===== src/rtl/pea_core.sv =====
// Polynomial evaluation accelerator core: latches commands, stores coefficient sets
// and evaluates them by Horner's rule, emitting paired result/status tokens.
module pea_core #(
    parameter int buffer_size = 1024,
    parameter int width       = 16
) (
    input  logic                           clk,
    input  logic                           rst,
    input  logic [width-1:0]               data_in_fifo_command,
    input  logic [width-1:0]               data_in_fifo_data,
    input  logic                           invoke,
    input  logic [1:0]                     next_instr,
    input  logic [$clog2(buffer_size)-1:0] data_pop,
    input  logic [$clog2(buffer_size)-1:0] command_pop,
    output logic                           rd_in_command,
    output logic                           rd_in_data,
    output logic                           FC,
    output logic                           wr_out,
    output logic [2*width-1:0]             data_out_result,
    output logic [2*width-1:0]             data_out_status,
    output logic [7:0]                     instr,
    output logic [4:0]                     arg2
);
    typedef enum logic [2:0] {
        IDLE, GC_RD, GC_LATCH, EX_RD, EX_LOAD, EX_CALC, EX_WR, DONE
    } state_t;

    typedef struct packed {
        logic [7:0] op;
        logic [2:0] a;
        logic [4:0] arg;
    } cmd_t;

    localparam logic [1:0] MODE_GC    = 2'b00;
    localparam logic [1:0] MODE_INSTR = 2'b01;

    state_t                     state_q, state_d;
    cmd_t                       cmd;
    logic [2:0]                 a_q;
    logic [7:0]                 valid_q;
    logic [3:0]                 deg_q [8];
    logic signed [15:0]         coef [8][11];
    logic [3:0]                 k_q, k_m1;
    logic [4:0]                 xcnt_q;
    logic signed [2*width-1:0]  acc_q, x_q;
    logic [2*width-1:0]         status_q;
    logic                       is_stp, is_evp, is_rst, stp_ok, evp_ok, go_rd, no_tok;
    logic                       unused_pops;

    assign unused_pops = ^{data_pop, command_pop};
    assign cmd    = data_in_fifo_command;
    assign k_m1   = k_q - 4'd1;
    assign is_stp = (instr == 8'd1);
    assign is_evp = (instr == 8'd2);
    assign is_rst = (instr == 8'd3);
    assign stp_ok = (arg2 <= 5'd10);
    assign evp_ok = is_evp && valid_q[a_q];
    assign go_rd  = (is_stp && stp_ok) || (evp_ok && arg2 != 5'd0);
    assign no_tok = evp_ok && arg2 == 5'd0;

    assign data_out_result = acc_q;
    assign data_out_status = status_q;

    always_comb begin
        state_d       = state_q;
        rd_in_command = 1'b0;
        rd_in_data    = 1'b0;
        wr_out        = 1'b0;
        FC            = 1'b0;
        case (state_q)
            IDLE: if (invoke) begin
                if (next_instr == MODE_GC)         state_d = GC_RD;
                else if (next_instr == MODE_INSTR) state_d = go_rd ? EX_RD : (no_tok ? DONE : EX_WR);
                else                               state_d = DONE;
            end
            GC_RD: begin
                rd_in_command = 1'b1;
                state_d       = GC_LATCH;
            end
            GC_LATCH: state_d = DONE;
            EX_RD: begin
                rd_in_data = 1'b1;
                state_d    = EX_LOAD;
            end
            EX_LOAD: begin
                if (is_stp) state_d = (k_q == arg2[3:0]) ? EX_WR : EX_RD;
                else        state_d = (deg_q[a_q] == 4'd0) ? EX_WR : EX_CALC;
            end
            EX_CALC: if (k_q == 4'd1) state_d = EX_WR;
            EX_WR: begin
                wr_out  = 1'b1;
                state_d = (evp_ok && xcnt_q > 5'd1) ? EX_RD : DONE;
            end
            DONE: begin
                FC      = 1'b1;
                state_d = IDLE;
            end
            default: state_d = IDLE;
        endcase
    end

    always_ff @(posedge clk) begin
        if (!rst) begin
            state_q  <= IDLE;
            instr    <= '0;
            arg2     <= '0;
            a_q      <= '0;
            valid_q  <= '0;
            k_q      <= '0;
            xcnt_q   <= '0;
            acc_q    <= '0;
            x_q      <= '0;
            status_q <= '0;
            for (int i = 0; i < 8; i++) deg_q[i] <= '0;
        end else begin
            state_q <= state_d;
            case (state_q)
                IDLE: if (invoke && next_instr == MODE_INSTR) begin
                    k_q    <= '0;
                    xcnt_q <= arg2;
                    // Error / single-token outcomes are decided up front; the
                    // STP and EVP data paths fill acc/status later.
                    if (is_stp && !stp_ok) begin
                        acc_q <= '0; status_q <= 32'd2;
                    end else if (is_evp && !valid_q[a_q]) begin
                        acc_q <= '0; status_q <= 32'd1;
                    end else if (is_rst) begin
                        valid_q[a_q] <= 1'b0;
                        acc_q <= '0; status_q <= 32'd0;
                    end else if (!is_stp && !is_evp) begin
                        acc_q <= '0; status_q <= 32'd3;
                    end
                end
                GC_LATCH: begin
                    instr <= cmd.op;
                    a_q   <= cmd.a;
                    arg2  <= cmd.arg;
                end
                EX_LOAD: begin
                    if (is_stp) begin
                        k_q <= k_q + 4'd1;
                        if (k_q == arg2[3:0]) begin
                            valid_q[a_q] <= 1'b1;
                            deg_q[a_q]   <= arg2[3:0];
                            acc_q        <= 32'(arg2) + 32'd1;
                            status_q     <= '0;
                        end
                    end else begin
                        x_q      <= 32'(signed'(data_in_fifo_data));
                        acc_q    <= 32'(coef[a_q][deg_q[a_q]]);
                        k_q      <= deg_q[a_q];
                        status_q <= '0;
                    end
                end
                EX_CALC: begin
                    acc_q <= acc_q * x_q + 32'(coef[a_q][k_m1]);
                    k_q   <= k_m1;
                end
                EX_WR: if (evp_ok) xcnt_q <= xcnt_q - 5'd1;
                default: ;
            endcase
        end
    end

    // Coefficient storage carries no reset; valid_q alone qualifies it.
    always_ff @(posedge clk) begin
        if (rst && state_q == EX_LOAD && is_stp)
            coef[a_q][k_q] <= signed'(data_in_fifo_data);
    end
endmodule


===== config.mk =====
export PLATFORM = ihp-sg13g2
export DESIGN_NAME = pea_core
export DESIGN_NICKNAME = d
export VERILOG_FILES = /design/src/rtl/pea_core.sv
export SDC_FILE = /design/constraint.sdc
export NUM_CORES = 2
export LEC_CHECK = 0
export BUFFER_PORTS_ARGS = -buffer_cell sg13g2_buf_2
export CELL_PAD_IN_SITES_DETAIL_PLACEMENT = 1
export CELL_PAD_IN_SITES_GLOBAL_PLACEMENT = 2
export CORE_ASPECT_RATIO = 2
export CORE_MARGIN = 20
export CORE_UTILIZATION = 42
export DETAILED_ROUTE_END_ITERATION = 10
export PLACE_DENSITY_LB_ADDON = 0.1
export SKIP_CTS_REPAIR_TIMING = 1
export SYNTH_ARGS = -nofsm -noshare
export SYNTH_HDL_FRONTEND = slang
export SYNTH_SLANG_ARGS = --single-unit

===== constraint.sdc =====
create_clock -name clk -period 5.08 [get_ports clk]
set_input_delay 1.524 -clock clk [delete_from_list [all_inputs] [get_ports clk]]
set_output_delay 1.524 -clock clk [all_outputs]
set_load 0.05 [all_outputs]

===== ihp-sg13g2_excerpts/config.mk =====
# Some lines of ihp-sg13g2/config.mk
# A value set with ?= is a default, which the design's own settings replace.
export DONT_USE_CELLS += \
sg13g2_lgcp_1 \
sg13g2_sighold \
sg13g2_slgcp_1 \
sg13g2_dfrbp_2
export CORE_MARGIN ?= 17.5
export PLACE_DENSITY ?= 0.65
export MIN_ROUTING_LAYER    ?= Metal2
export MAX_ROUTING_LAYER    ?= Metal5

===== ihp-sg13g2_excerpts/tech.lef =====
# Some lines of ihp-sg13g2/lef/sg13g2_tech.lef
LAYER Metal2
  TYPE ROUTING ;
  DIRECTION VERTICAL ;
  PITCH 0.48 ;
  WIDTH 0.20 ;
END Metal2
LAYER Metal3
  TYPE ROUTING ;
  DIRECTION HORIZONTAL ;
  PITCH 0.42 ;
  WIDTH 0.20 ;
END Metal3
LAYER Metal4
  TYPE ROUTING ;
  DIRECTION VERTICAL ;
  PITCH 0.48 ;
  WIDTH 0.20 ;
END Metal4
LAYER Metal5
  TYPE ROUTING ;
  DIRECTION HORIZONTAL ;
  PITCH 0.42 ;
  WIDTH 0.20 ;
END Metal5
# Some lines of ihp-sg13g2/lef/sg13g2_stdcell.lef
SITE CoreSite
  CLASS CORE ;
  SIZE 0.48 BY 3.78 ;
END CoreSite

===== ihp-sg13g2_excerpts/setRC.tcl =====
# Some lines of ihp-sg13g2/setRC.tcl
# Resistance in kohm and capacitance in pF, per um of wire. Final timing uses extracted values instead.
set_layer_rc -layer Metal2 -resistance 2.53519E-03 -capacitance 1.69121E-04
set_layer_rc -layer Metal3 -resistance 1.54329E-03 -capacitance 1.82832E-04
set_layer_rc -layer Metal4 -resistance 6.31424E-04 -capacitance 1.66454E-04
set_layer_rc -layer Metal5 -resistance 6.84051E-04 -capacitance 8.57431E-05
set_wire_rc -signal -resistance 2.07259E-03 -capacitance 1.73072E-04
set_wire_rc -clock -resistance 2.48603E-03 -capacitance 1.44812E-04

===== ihp-sg13g2_excerpts/cells.lib =====
/* Excerpt of the cell library that the flow read, with its values unchanged. Cells: for some kinds
   of gate, the type with the most instances after synthesis. Some cells of the worst setup path
   after layout are included. Some of that path's arcs have their delay table, with only the index
   points near the path's slews and loads. Other cells, attributes and tables are omitted. */
/* ihp-sg13g2/lib/sg13g2_stdcell_typ_1p20V_25C.lib */
library (sg13g2_stdcell_typ_1p20V_25C) {
  delay_model : table_lookup;
  capacitive_load_unit (1,pf);
  leakage_power_unit : "1pW";
  time_unit : "1ns";
  voltage_unit : "1V";
  nom_temperature : 25;
  nom_voltage : 1.2;
  operating_conditions (sg13g2_stdcell_typ_1p20V_25C) {
    process : 1;
    temperature : 25;
    voltage : 1.2;
  }
  lu_table_template (TIMING_DELAY_7x7ds1) {
    variable_1 : input_net_transition;
    variable_2 : total_output_net_capacitance;
  }
  cell (sg13g2_a21oi_1) {
    area : 9.072;
    pin (Y) {
      direction : "output";
      function : "!((A1*A2)+B1)";
      timing () {
        related_pin : "A2";
        timing_sense : negative_unate;
        timing_type : combinational;
        cell_fall (TIMING_DELAY_7x7ds1) {
          index_1 ("0.174, 0.3294");
          index_2 ("0.001, 0.0234, 0.039");
          values ( \
            "0.0914559, 0.207923, 0.275062", \
            "0.117786, 0.261257, 0.336195" \
          );
        }
      }
    }
    pin (A1) {
      direction : "input";
      capacitance : 0.00301392;
    }
    pin (A2) {
      direction : "input";
      capacitance : 0.00304949;
    }
    pin (B1) {
      direction : "input";
      capacitance : 0.00287829;
    }
  }
  cell (sg13g2_and2_2) {
    area : 10.8864;
    pin (X) {
      direction : "output";
      function : "(A*B)";
      timing () {
        related_pin : "A";
        timing_sense : positive_unate;
        timing_type : combinational;
        cell_fall (TIMING_DELAY_7x7ds1) {
          index_1 ("0.0966, 0.174");
          index_2 ("0.001, 0.0468");
          values ( \
            "0.107872, 0.173003", \
            "0.134047, 0.201221" \
          );
        }
      }
    }
    pin (A) {
      direction : "input";
      capacitance : 0.00253864;
    }
    pin (B) {
      direction : "input";
      capacitance : 0.00255322;
    }
  }
  cell (sg13g2_buf_1) {
    area : 7.2576;
    cell_leakage_power : 110.317;
    pin (X) {
      direction : "output";
      function : "A";
    }
    pin (A) {
      direction : "input";
      capacitance : 0.00226339;
    }
  }
  cell (sg13g2_buf_8) {
    area : 23.5872;
    pin (X) {
      direction : "output";
      function : "A";
      timing () {
        related_pin : "A";
        timing_sense : positive_unate;
        timing_type : combinational;
        cell_fall (TIMING_DELAY_7x7ds1) {
          index_1 ("0.0186, 0.0966, 0.174, 0.3294");
          index_2 ("0.001, 0.1872");
          values ( \
            "0.0630408, 0.128584", \
            "0.100198, 0.166951", \
            "0.124937, 0.193854", \
            "0.160674, 0.234479" \
          );
        }
      }
    }
    pin (A) {
      direction : "input";
      capacitance : 0.00856578;
    }
  }
  cell (sg13g2_dfrbpq_1) {
    area : 48.9888;
    cell_leakage_power : 510.516;
    pin (Q) {
      direction : "output";
      function : "IQ";
    }
    pin (CLK) {
      direction : "input";
      capacitance : 0.00276968;
    }
    pin (D) {
      direction : "input";
      capacitance : 0.00141962;
    }
    pin (RESET_B) {
      direction : "input";
      capacitance : 0.00508666;
    }
    ff (IQ,IQN) {
      clear : "RESET_B'";
      clocked_on : "CLK";
      next_state : "D";
    }
  }
  cell (sg13g2_mux2_1) {
    area : 18.144;
    cell_leakage_power : 246.339;
    pin (X) {
      direction : "output";
      function : "(!S*A0)+(S*A1)";
    }
    pin (A0) {
      direction : "input";
      capacitance : 0.00278055;
    }
    pin (A1) {
      direction : "input";
      capacitance : 0.00288461;
    }
    pin (S) {
      direction : "input";
      capacitance : 0.00505031;
    }
  }
  cell (sg13g2_nand2_1) {
    area : 7.2576;
    cell_leakage_power : 81.2456;
    pin (Y) {
      direction : "output";
      function : "!(A*B)";
    }
    pin (A) {
      direction : "input";
      capacitance : 0.00288593;
    }
    pin (B) {
      direction : "input";
      capacitance : 0.00297812;
    }
  }
  cell (sg13g2_nand3b_1) {
    area : 12.7008;
    pin (Y) {
      direction : "output";
      function : "!(!A_N*B*C)";
      timing () {
        related_pin : "A_N";
        timing_sense : positive_unate;
        timing_type : combinational;
        cell_fall (TIMING_DELAY_7x7ds1) {
          index_1 ("0.0186, 0.0966, 0.174");
          index_2 ("0.001, 0.0234");
          values ( \
            "0.0761481, 0.214057", \
            "0.107709, 0.245637", \
            "0.127132, 0.265134" \
          );
        }
      }
    }
    pin (A_N) {
      direction : "input";
      capacitance : 0.00222256;
    }
    pin (B) {
      direction : "input";
      capacitance : 0.00297309;
    }
    pin (C) {
      direction : "input";
      capacitance : 0.00298984;
    }
  }
  cell (sg13g2_nor2_1) {
    area : 7.2576;
    pin (Y) {
      direction : "output";
      function : "!(A+B)";
      timing () {
        related_pin : "A";
        timing_sense : negative_unate;
        timing_type : combinational;
        cell_fall (TIMING_DELAY_7x7ds1) {
          index_1 ("0.0186, 0.0966, 0.174");
          index_2 ("0.001, 0.0234, 0.039");
          values ( \
            "0.025147, 0.0766595, 0.111257", \
            "0.0514367, 0.123247, 0.160424", \
            "0.0665129, 0.158645, 0.202051" \
          );
        }
      }
    }
    pin (A) {
      direction : "input";
      capacitance : 0.00304068;
    }
    pin (B) {
      direction : "input";
      capacitance : 0.00291906;
    }
  }
  cell (sg13g2_o21ai_1) {
    area : 9.072;
    pin (Y) {
      direction : "output";
      function : "!((A1+A2)*B1)";
      timing () {
        related_pin : "A1";
        timing_sense : negative_unate;
        timing_type : combinational;
        cell_rise (TIMING_DELAY_7x7ds1) {
          index_1 ("0.0186, 0.0966");
          index_2 ("0.001, 0.0234, 0.039");
          values ( \
            "0.0668415, 0.223627, 0.330984", \
            "0.0953483, 0.256032, 0.363672" \
          );
        }
      }
    }
    pin (A1) {
      direction : "input";
      capacitance : 0.00337155;
    }
    pin (A2) {
      direction : "input";
      capacitance : 0.0033406;
    }
    pin (B1) {
      direction : "input";
      capacitance : 0.00320963;
    }
  }
  cell (sg13g2_xnor2_1) {
    area : 14.5152;
    pin (Y) {
      direction : "output";
      function : "!(A^B)";
      timing () {
        related_pin : "B";
        timing_sense : non_unate;
        timing_type : combinational;
        cell_rise (TIMING_DELAY_7x7ds1) {
          index_1 ("0.0186, 0.0966");
          index_2 ("0.0234, 0.039");
          values ( \
            "0.18021, 0.270233", \
            "0.216223, 0.306536" \
          );
        }
      }
    }
    pin (A) {
      direction : "input";
      capacitance : 0.00562179;
    }
    pin (B) {
      direction : "input";
      capacitance : 0.00508831;
    }
  }
}

== Use of the excerpt's cells after synthesis ==
{| class="wikitable"
|+ Cells by type
! library cell !! count !! total area (sq um)
|-
| mux2_1 || 1,746 || 31,679.4
|-
| dfrbpq_1 || 1,529 || 74,903.9
|-
| nand2_1 || 723 || 5,247.2
|-
| buf_1 || 677 || 4,913.4
|-
| xnor2_1 || 571 || 8,288.2
|-
| o21ai_1 || 418 || 3,792.1
|-
| nor2_1 || 409 || 2,968.4
|-
| a21oi_1 || 221 || 2,004.9
|-
| buf_8 || 89 || 2,099.3
|-
| nand3b_1 || 5 || 63.5
|-
| and2_2 || 1 || 10.9
|-
| types not in the excerpt (36) || 1,792 || 30,512.7
|-
| total || 8,181 || 166,483.8
|}

== Cell delays on the worst setup path of the routed design ==
With extracted wires. A load is pins plus wire; the timer also models wire resistance, so a delay can differ from the table's value at that load.

* Path kind: flip-flop to flip-flop
* Launch clock arrival: 0.4208 ns

{| class="wikitable"
|+ Arcs
! library cell !! arc !! edge in and out !! wire delay to the input (ns) !! input transition (ns) !! fanout !! load (pF) !! arc delay (ns) !! arrival at the output (ns)
|-
| dfrbpq_2 || CLK to Q || rise to rise || 0.0000 || 0.0298 || 3 || 0.0268 || 0.2132 || 0.6340
|-
| buf_8 || A to X || rise to rise || 0.0002 || 0.0657 || 8 || 0.1322 || 0.1201 || 0.7544
|-
| buf_2 || A to X || rise to rise || 0.0071 || 0.0812 || 7 || 0.0451 || 0.1542 || 0.9157
|-
| nand2b_1 || A_N to Y || rise to rise || 0.0006 || 0.1009 || 2 || 0.0097 || 0.1122 || 1.0284
|-
| nor2_1 || A to Y || rise to fall || 0.0001 || 0.0656 || 1 || 0.0088 || 0.0630 || 1.0915
|-
| nor4_2 || A to Y || fall to rise || 0.0001 || 0.0445 || 3 || 0.0272 || 0.2769 || 1.3685
|-
| a21oi_1 || A2 to Y || rise to fall || 0.0009 || 0.2769 || 1 || 0.0039 || 0.1262 || 1.4956
|-
| o21ai_1 || A2 to Y || fall to rise || 0.0000 || 0.0736 || 1 || 0.0169 || 0.1942 || 1.6898
|-
| buf_8 || A to X || rise to rise || 0.0003 || 0.2058 || 2 || 0.0216 || 0.1340 || 1.8241
|-
| mux2_1 || S to X || rise to fall || 0.0006 || 0.0328 || 1 || 0.0132 || 0.1805 || 2.0052
|-
| nor4_2 || A to Y || fall to rise || 0.0003 || 0.0637 || 1 || 0.0091 || 0.1746 || 2.1801
|-
| buf_2 || A to X || rise to rise || 0.0001 || 0.1374 || 3 || 0.0159 || 0.1296 || 2.3098
|-
| [16 not listed] || -- || -- || -- || -- || -- || -- || -- || --
|-
| buf_8 || A to X || fall to fall || 0.0001 || 0.1160 || 2 || 0.0738 || 0.1296 || 4.9119
|-
| o21ai_1 || A2 to Y || fall to rise || 0.0080 || 0.0477 || 2 || 0.0116 || 0.1454 || 5.0653
|-
| a21oi_2 || A1 to Y || rise to fall || 0.0001 || 0.1465 || 2 || 0.0235 || 0.1355 || 5.2009
|-
| o21ai_1 || A2 to Y || fall to rise || 0.0008 || 0.1019 || 1 || 0.0178 || 0.2131 || 5.4148
|-
| buf_8 || A to X || rise to rise || 0.0005 || 0.2076 || 2 || 0.0108 || 0.1300 || 5.5453
|-
| a221oi_1 || C1 to Y || rise to fall || 0.0002 || 0.0284 || 2 || 0.0144 || 0.0605 || 5.6060
|-
| nand3b_1 || A_N to Y || fall to fall || 0.0003 || 0.1313 || 3 || 0.0117 || 0.1824 || 5.7887
|-
| and2_2 || A to X || fall to fall || 0.0001 || 0.1255 || 2 || 0.0077 || 0.1272 || 5.9161
|-
| o21ai_1 || A1 to Y || fall to rise || 0.0001 || 0.0303 || 1 || 0.0062 || 0.1076 || 6.0238
|-
| xnor2_1 || B to Y || rise to rise || 0.0001 || 0.0964 || 1 || 0.0278 || 0.2409 || 6.2648
|-
| nand2_2 || A to Y || rise to fall || 0.0010 || 0.2507 || 1 || 0.0180 || 0.1295 || 6.3953
|-
| a21oi_2 || A2 to Y || fall to rise || 0.0005 || 0.0996 || 1 || 0.0019 || 0.0819 || 6.4778
|}

* Arrival time: 6.4778 ns
* Required time: 5.3781 ns
* Slack: -1.0997 ns

==> metrics.cfg <==
[status]
outcome=finished with violations
violations=max-fanout violations, negative setup slack

[drt]
vias_per_cell=6.051
wirelength_um=477400
detail_route.first_pass.iterations=5
dr_wl_metal3_um=152700
wl_metal4_um=33690
vias=76021
drcViolationCount=0
final_antenna_net_count=0
metal2_length_um=290900
wl_per_cell_um=38.00
drt_iter0_markers=5299

[global_route]
grt_pass1_wl_um=672000
track_usage_pct=13.26
grt_pass1_vias=76331
grt_max_degree=9
antenna_found_initial=20
overflow=0

[timing]
skew_ns=0.02982
fmax_ghz=0.1618
fin_crit_sh_pct=121.6
drv_fanout=2
period_minus_slack_ns=6.180
setup_violations=12
setup_ws_ns=-1.100
hold_violations=0
worst_pin_slew_ns=0.8474
drv_slew=0
max_slew_margin_pct=66.21
rsz0062_at_grt=true
whs_ns=0.2954

[floorplanning]
row_count=234
coreArea_um2=393600
io_pins=138
start_util_pct=42.30
taps=0
die_x_um=485.2
die_h_um=930.4
dieArea_um2=451400

[clock_network]
clockBufferDepth=4
path_clk_slew_ns=0.03
clk-insertion-delay-late_ns=0.43
htreeDepth=5
numCtsBuffers=233
ctsRootBufferMaster=buf_16
cts_tree=done
clkSinkCount=1529

[critical_path]
crit_path_end=data_out_result[30]
required_ns=5.38
critPathLaunchType=register
r2r-end=data_out_result[30]
arrival_ns=6.48
end_kind=register
max_stage_delay_ns=0.28
slowest_stage=nor4_2
rrSetupSlack_ns=-1.10
cp_max_fo=8
worstSetupPathType=register to register
path_common_cell=o21ai_1
r2r_cells=39

[synthesis]
synth_area_leader_cell=dfrbpq_1
netlist_area_um2=166500
synth_top_area_share_pct=44.99
yosysWarnings=1
ys_seq_elements=1529
syn_avg_cell_area_um2=20.35
synthTopCellsByArea=dfrbpq_1 45%, mux2_1 19%, mux4_1 8.6%
synth-seq-area-share_pct=44.99
netlist_instances=8181
yosysUniqueCellTypes=47

[finish]
area_growth_pct=25.60
fin_area_um2=209100
final_common_cell=buf_1
n_fill_cell=25373
layout_common_cells=2899 x buf_1, 1739 x mux2_1, 1529 x tiehi
drive_gt1_share_pct=7.413
nNetsFinal=12616

[place]
placed_cell_area_um2=198100
portBuffers=87
hpwl_um=390700
place_congestion=0.5321

[worst_hold_path]
hp-class=register to register

[power_and_ir_drop]
p_leak_nw=11690
power_density_nw_per_um2=161.3
ir_drop_v=0.003702

[flow_run]
drv_cap=0

## synthesized netlist by cell type (all sizes together)
master / number
dfrbpq: 1529
nand2: 739
tielo: 1
a21o: 68
nand2b: 114
or2: 131
nor2b: 89
tiehi: 1
nor3: 63
and4: 9
nor4: 15
mux4: 376
a21oi: 233
a22oi: 98
inv: 108
mux2: 1751
xnor2: 571
dlygate4sd2: 3
and2: 213
buf: 923
nand4: 13
nand3b: 5
a221oi: 53
or4: 4
nor2: 415
or3: 4
and3: 13
o21ai: 418
xor2: 159
nand3: 62
## worst min path at each step
stage	end	slack, ns	from	cells past startpoint
after detailed placement	deg_q[5][3]	0.29	deg_q[5][3]	2
after global placement	deg_q[4][1]	0.28	deg_q[4][1]	2
after global routing	deg_q[3][2]	0.31	deg_q[3][2]	2
after floorplan	deg_q[4][0]	0.27	deg_q[4][0]	2
final	deg_q[4][2]	0.30	deg_q[4][2]	2
after CTS	deg_q[5][3]	0.30	deg_q[5][3]	2
## sequential cells by signal, summed over array words and instances, names as in the netlist, named ones only
name             flops
xcnt_q               5
k_q                  4
state_q              3
data_out_result     32
data_out_status      2
a_q                  3
arg2                 5
deg_q               32
valid_q              8
instr                8
x_q                 16
coef              1408
## critical path, delay by kind of cell, from the launching register on
| family | cells | cell delay [ns] |
|---|---|---|
| buf+inv | 8 | 1.06 |
| compound gates | 18 | 2.53 |
| xor+xnor | 1 | 0.24 |
| simple gates | 10 | 1.57 |
| flops | 1 | 0.21 |
| mux | 2 | 0.40 |
## cell type report
cell class                 count  area [µm²]  share of cell area [%]
multi-input combinational   5616       80890                   38.68
inverter                     108       595.1                  0.2846
sequential                  1529       74910                   35.82
antenna                        5       27.22                 0.01302
timing repair buffer        3512       30750                   14.71
clock buffer                 234       10610                   5.076
tie                         1559       11310                   5.411
clock inverter                 1       5.443                0.002603
## metrics by stage
step | power [mW] | util (%) | setup TNS [ns] | worst slack [ns] | std cells
2_1_floorplan | 21.20 | - | 0 | 0.2189 | 9738
3_3_place_gp | 23.19 | 50.33 | -11.86 | -1.525 | 12302
3_5_place_dp | 23.28 | 50.33 | -12.30 | -1.511 | 12302
4_1_cts | 33.68 | 53.03 | -12.24 | -1.513 | 12537
5_1_grt | 34.59 | 53.12 | -13.93 | -1.673 | 12560
6_report | 33.73 | 53.13 | -7.108 | -1.100 | 12564
## power breakdown
| group | internal (mW) | total, mW | switching [mW] |
|---|---|---|---|
| sequential | 16.6 | 16.7 | 0.149 |
| clock | 6.70 | 10.5 | 3.79 |
| combinational | 3.13 | 6.50 | 3.36 |
| total | 26.4 | 33.7 | 7.30 |
## logic make-up (layout without fill, tap and decap cells)
| family | count (synthesis) | after routing | synth area share (%) |
|---|---|---|---|
| buffers and inverters | 1034 | 3855 | 6.462 |
| other | 2 | 1564 | 0.008719 |
| flip-flops | 1529 | 1529 | 44.99 |
| AO/OA/AOI/OAI | 870 | 870 | 5.209 |
| AND/OR/NAND/NOR | 1889 | 1889 | 9.270 |
| XOR/XNOR | 730 | 730 | 6.365 |
| multiplexers | 2127 | 2127 | 27.69 |
## metal layers
metal | track usage (%) | up-vias | part of all wire, %
Metal5 | 0 | - | 0.029
Metal4 | 1.715 | 18 | 7.1
Metal2 | 38.72 | 36460 | 61
Metal3 | 15.07 | 2369 | 32
Metal1 | - | 37174 | -
Note: power is estimated with default switching activity, not from simulation.
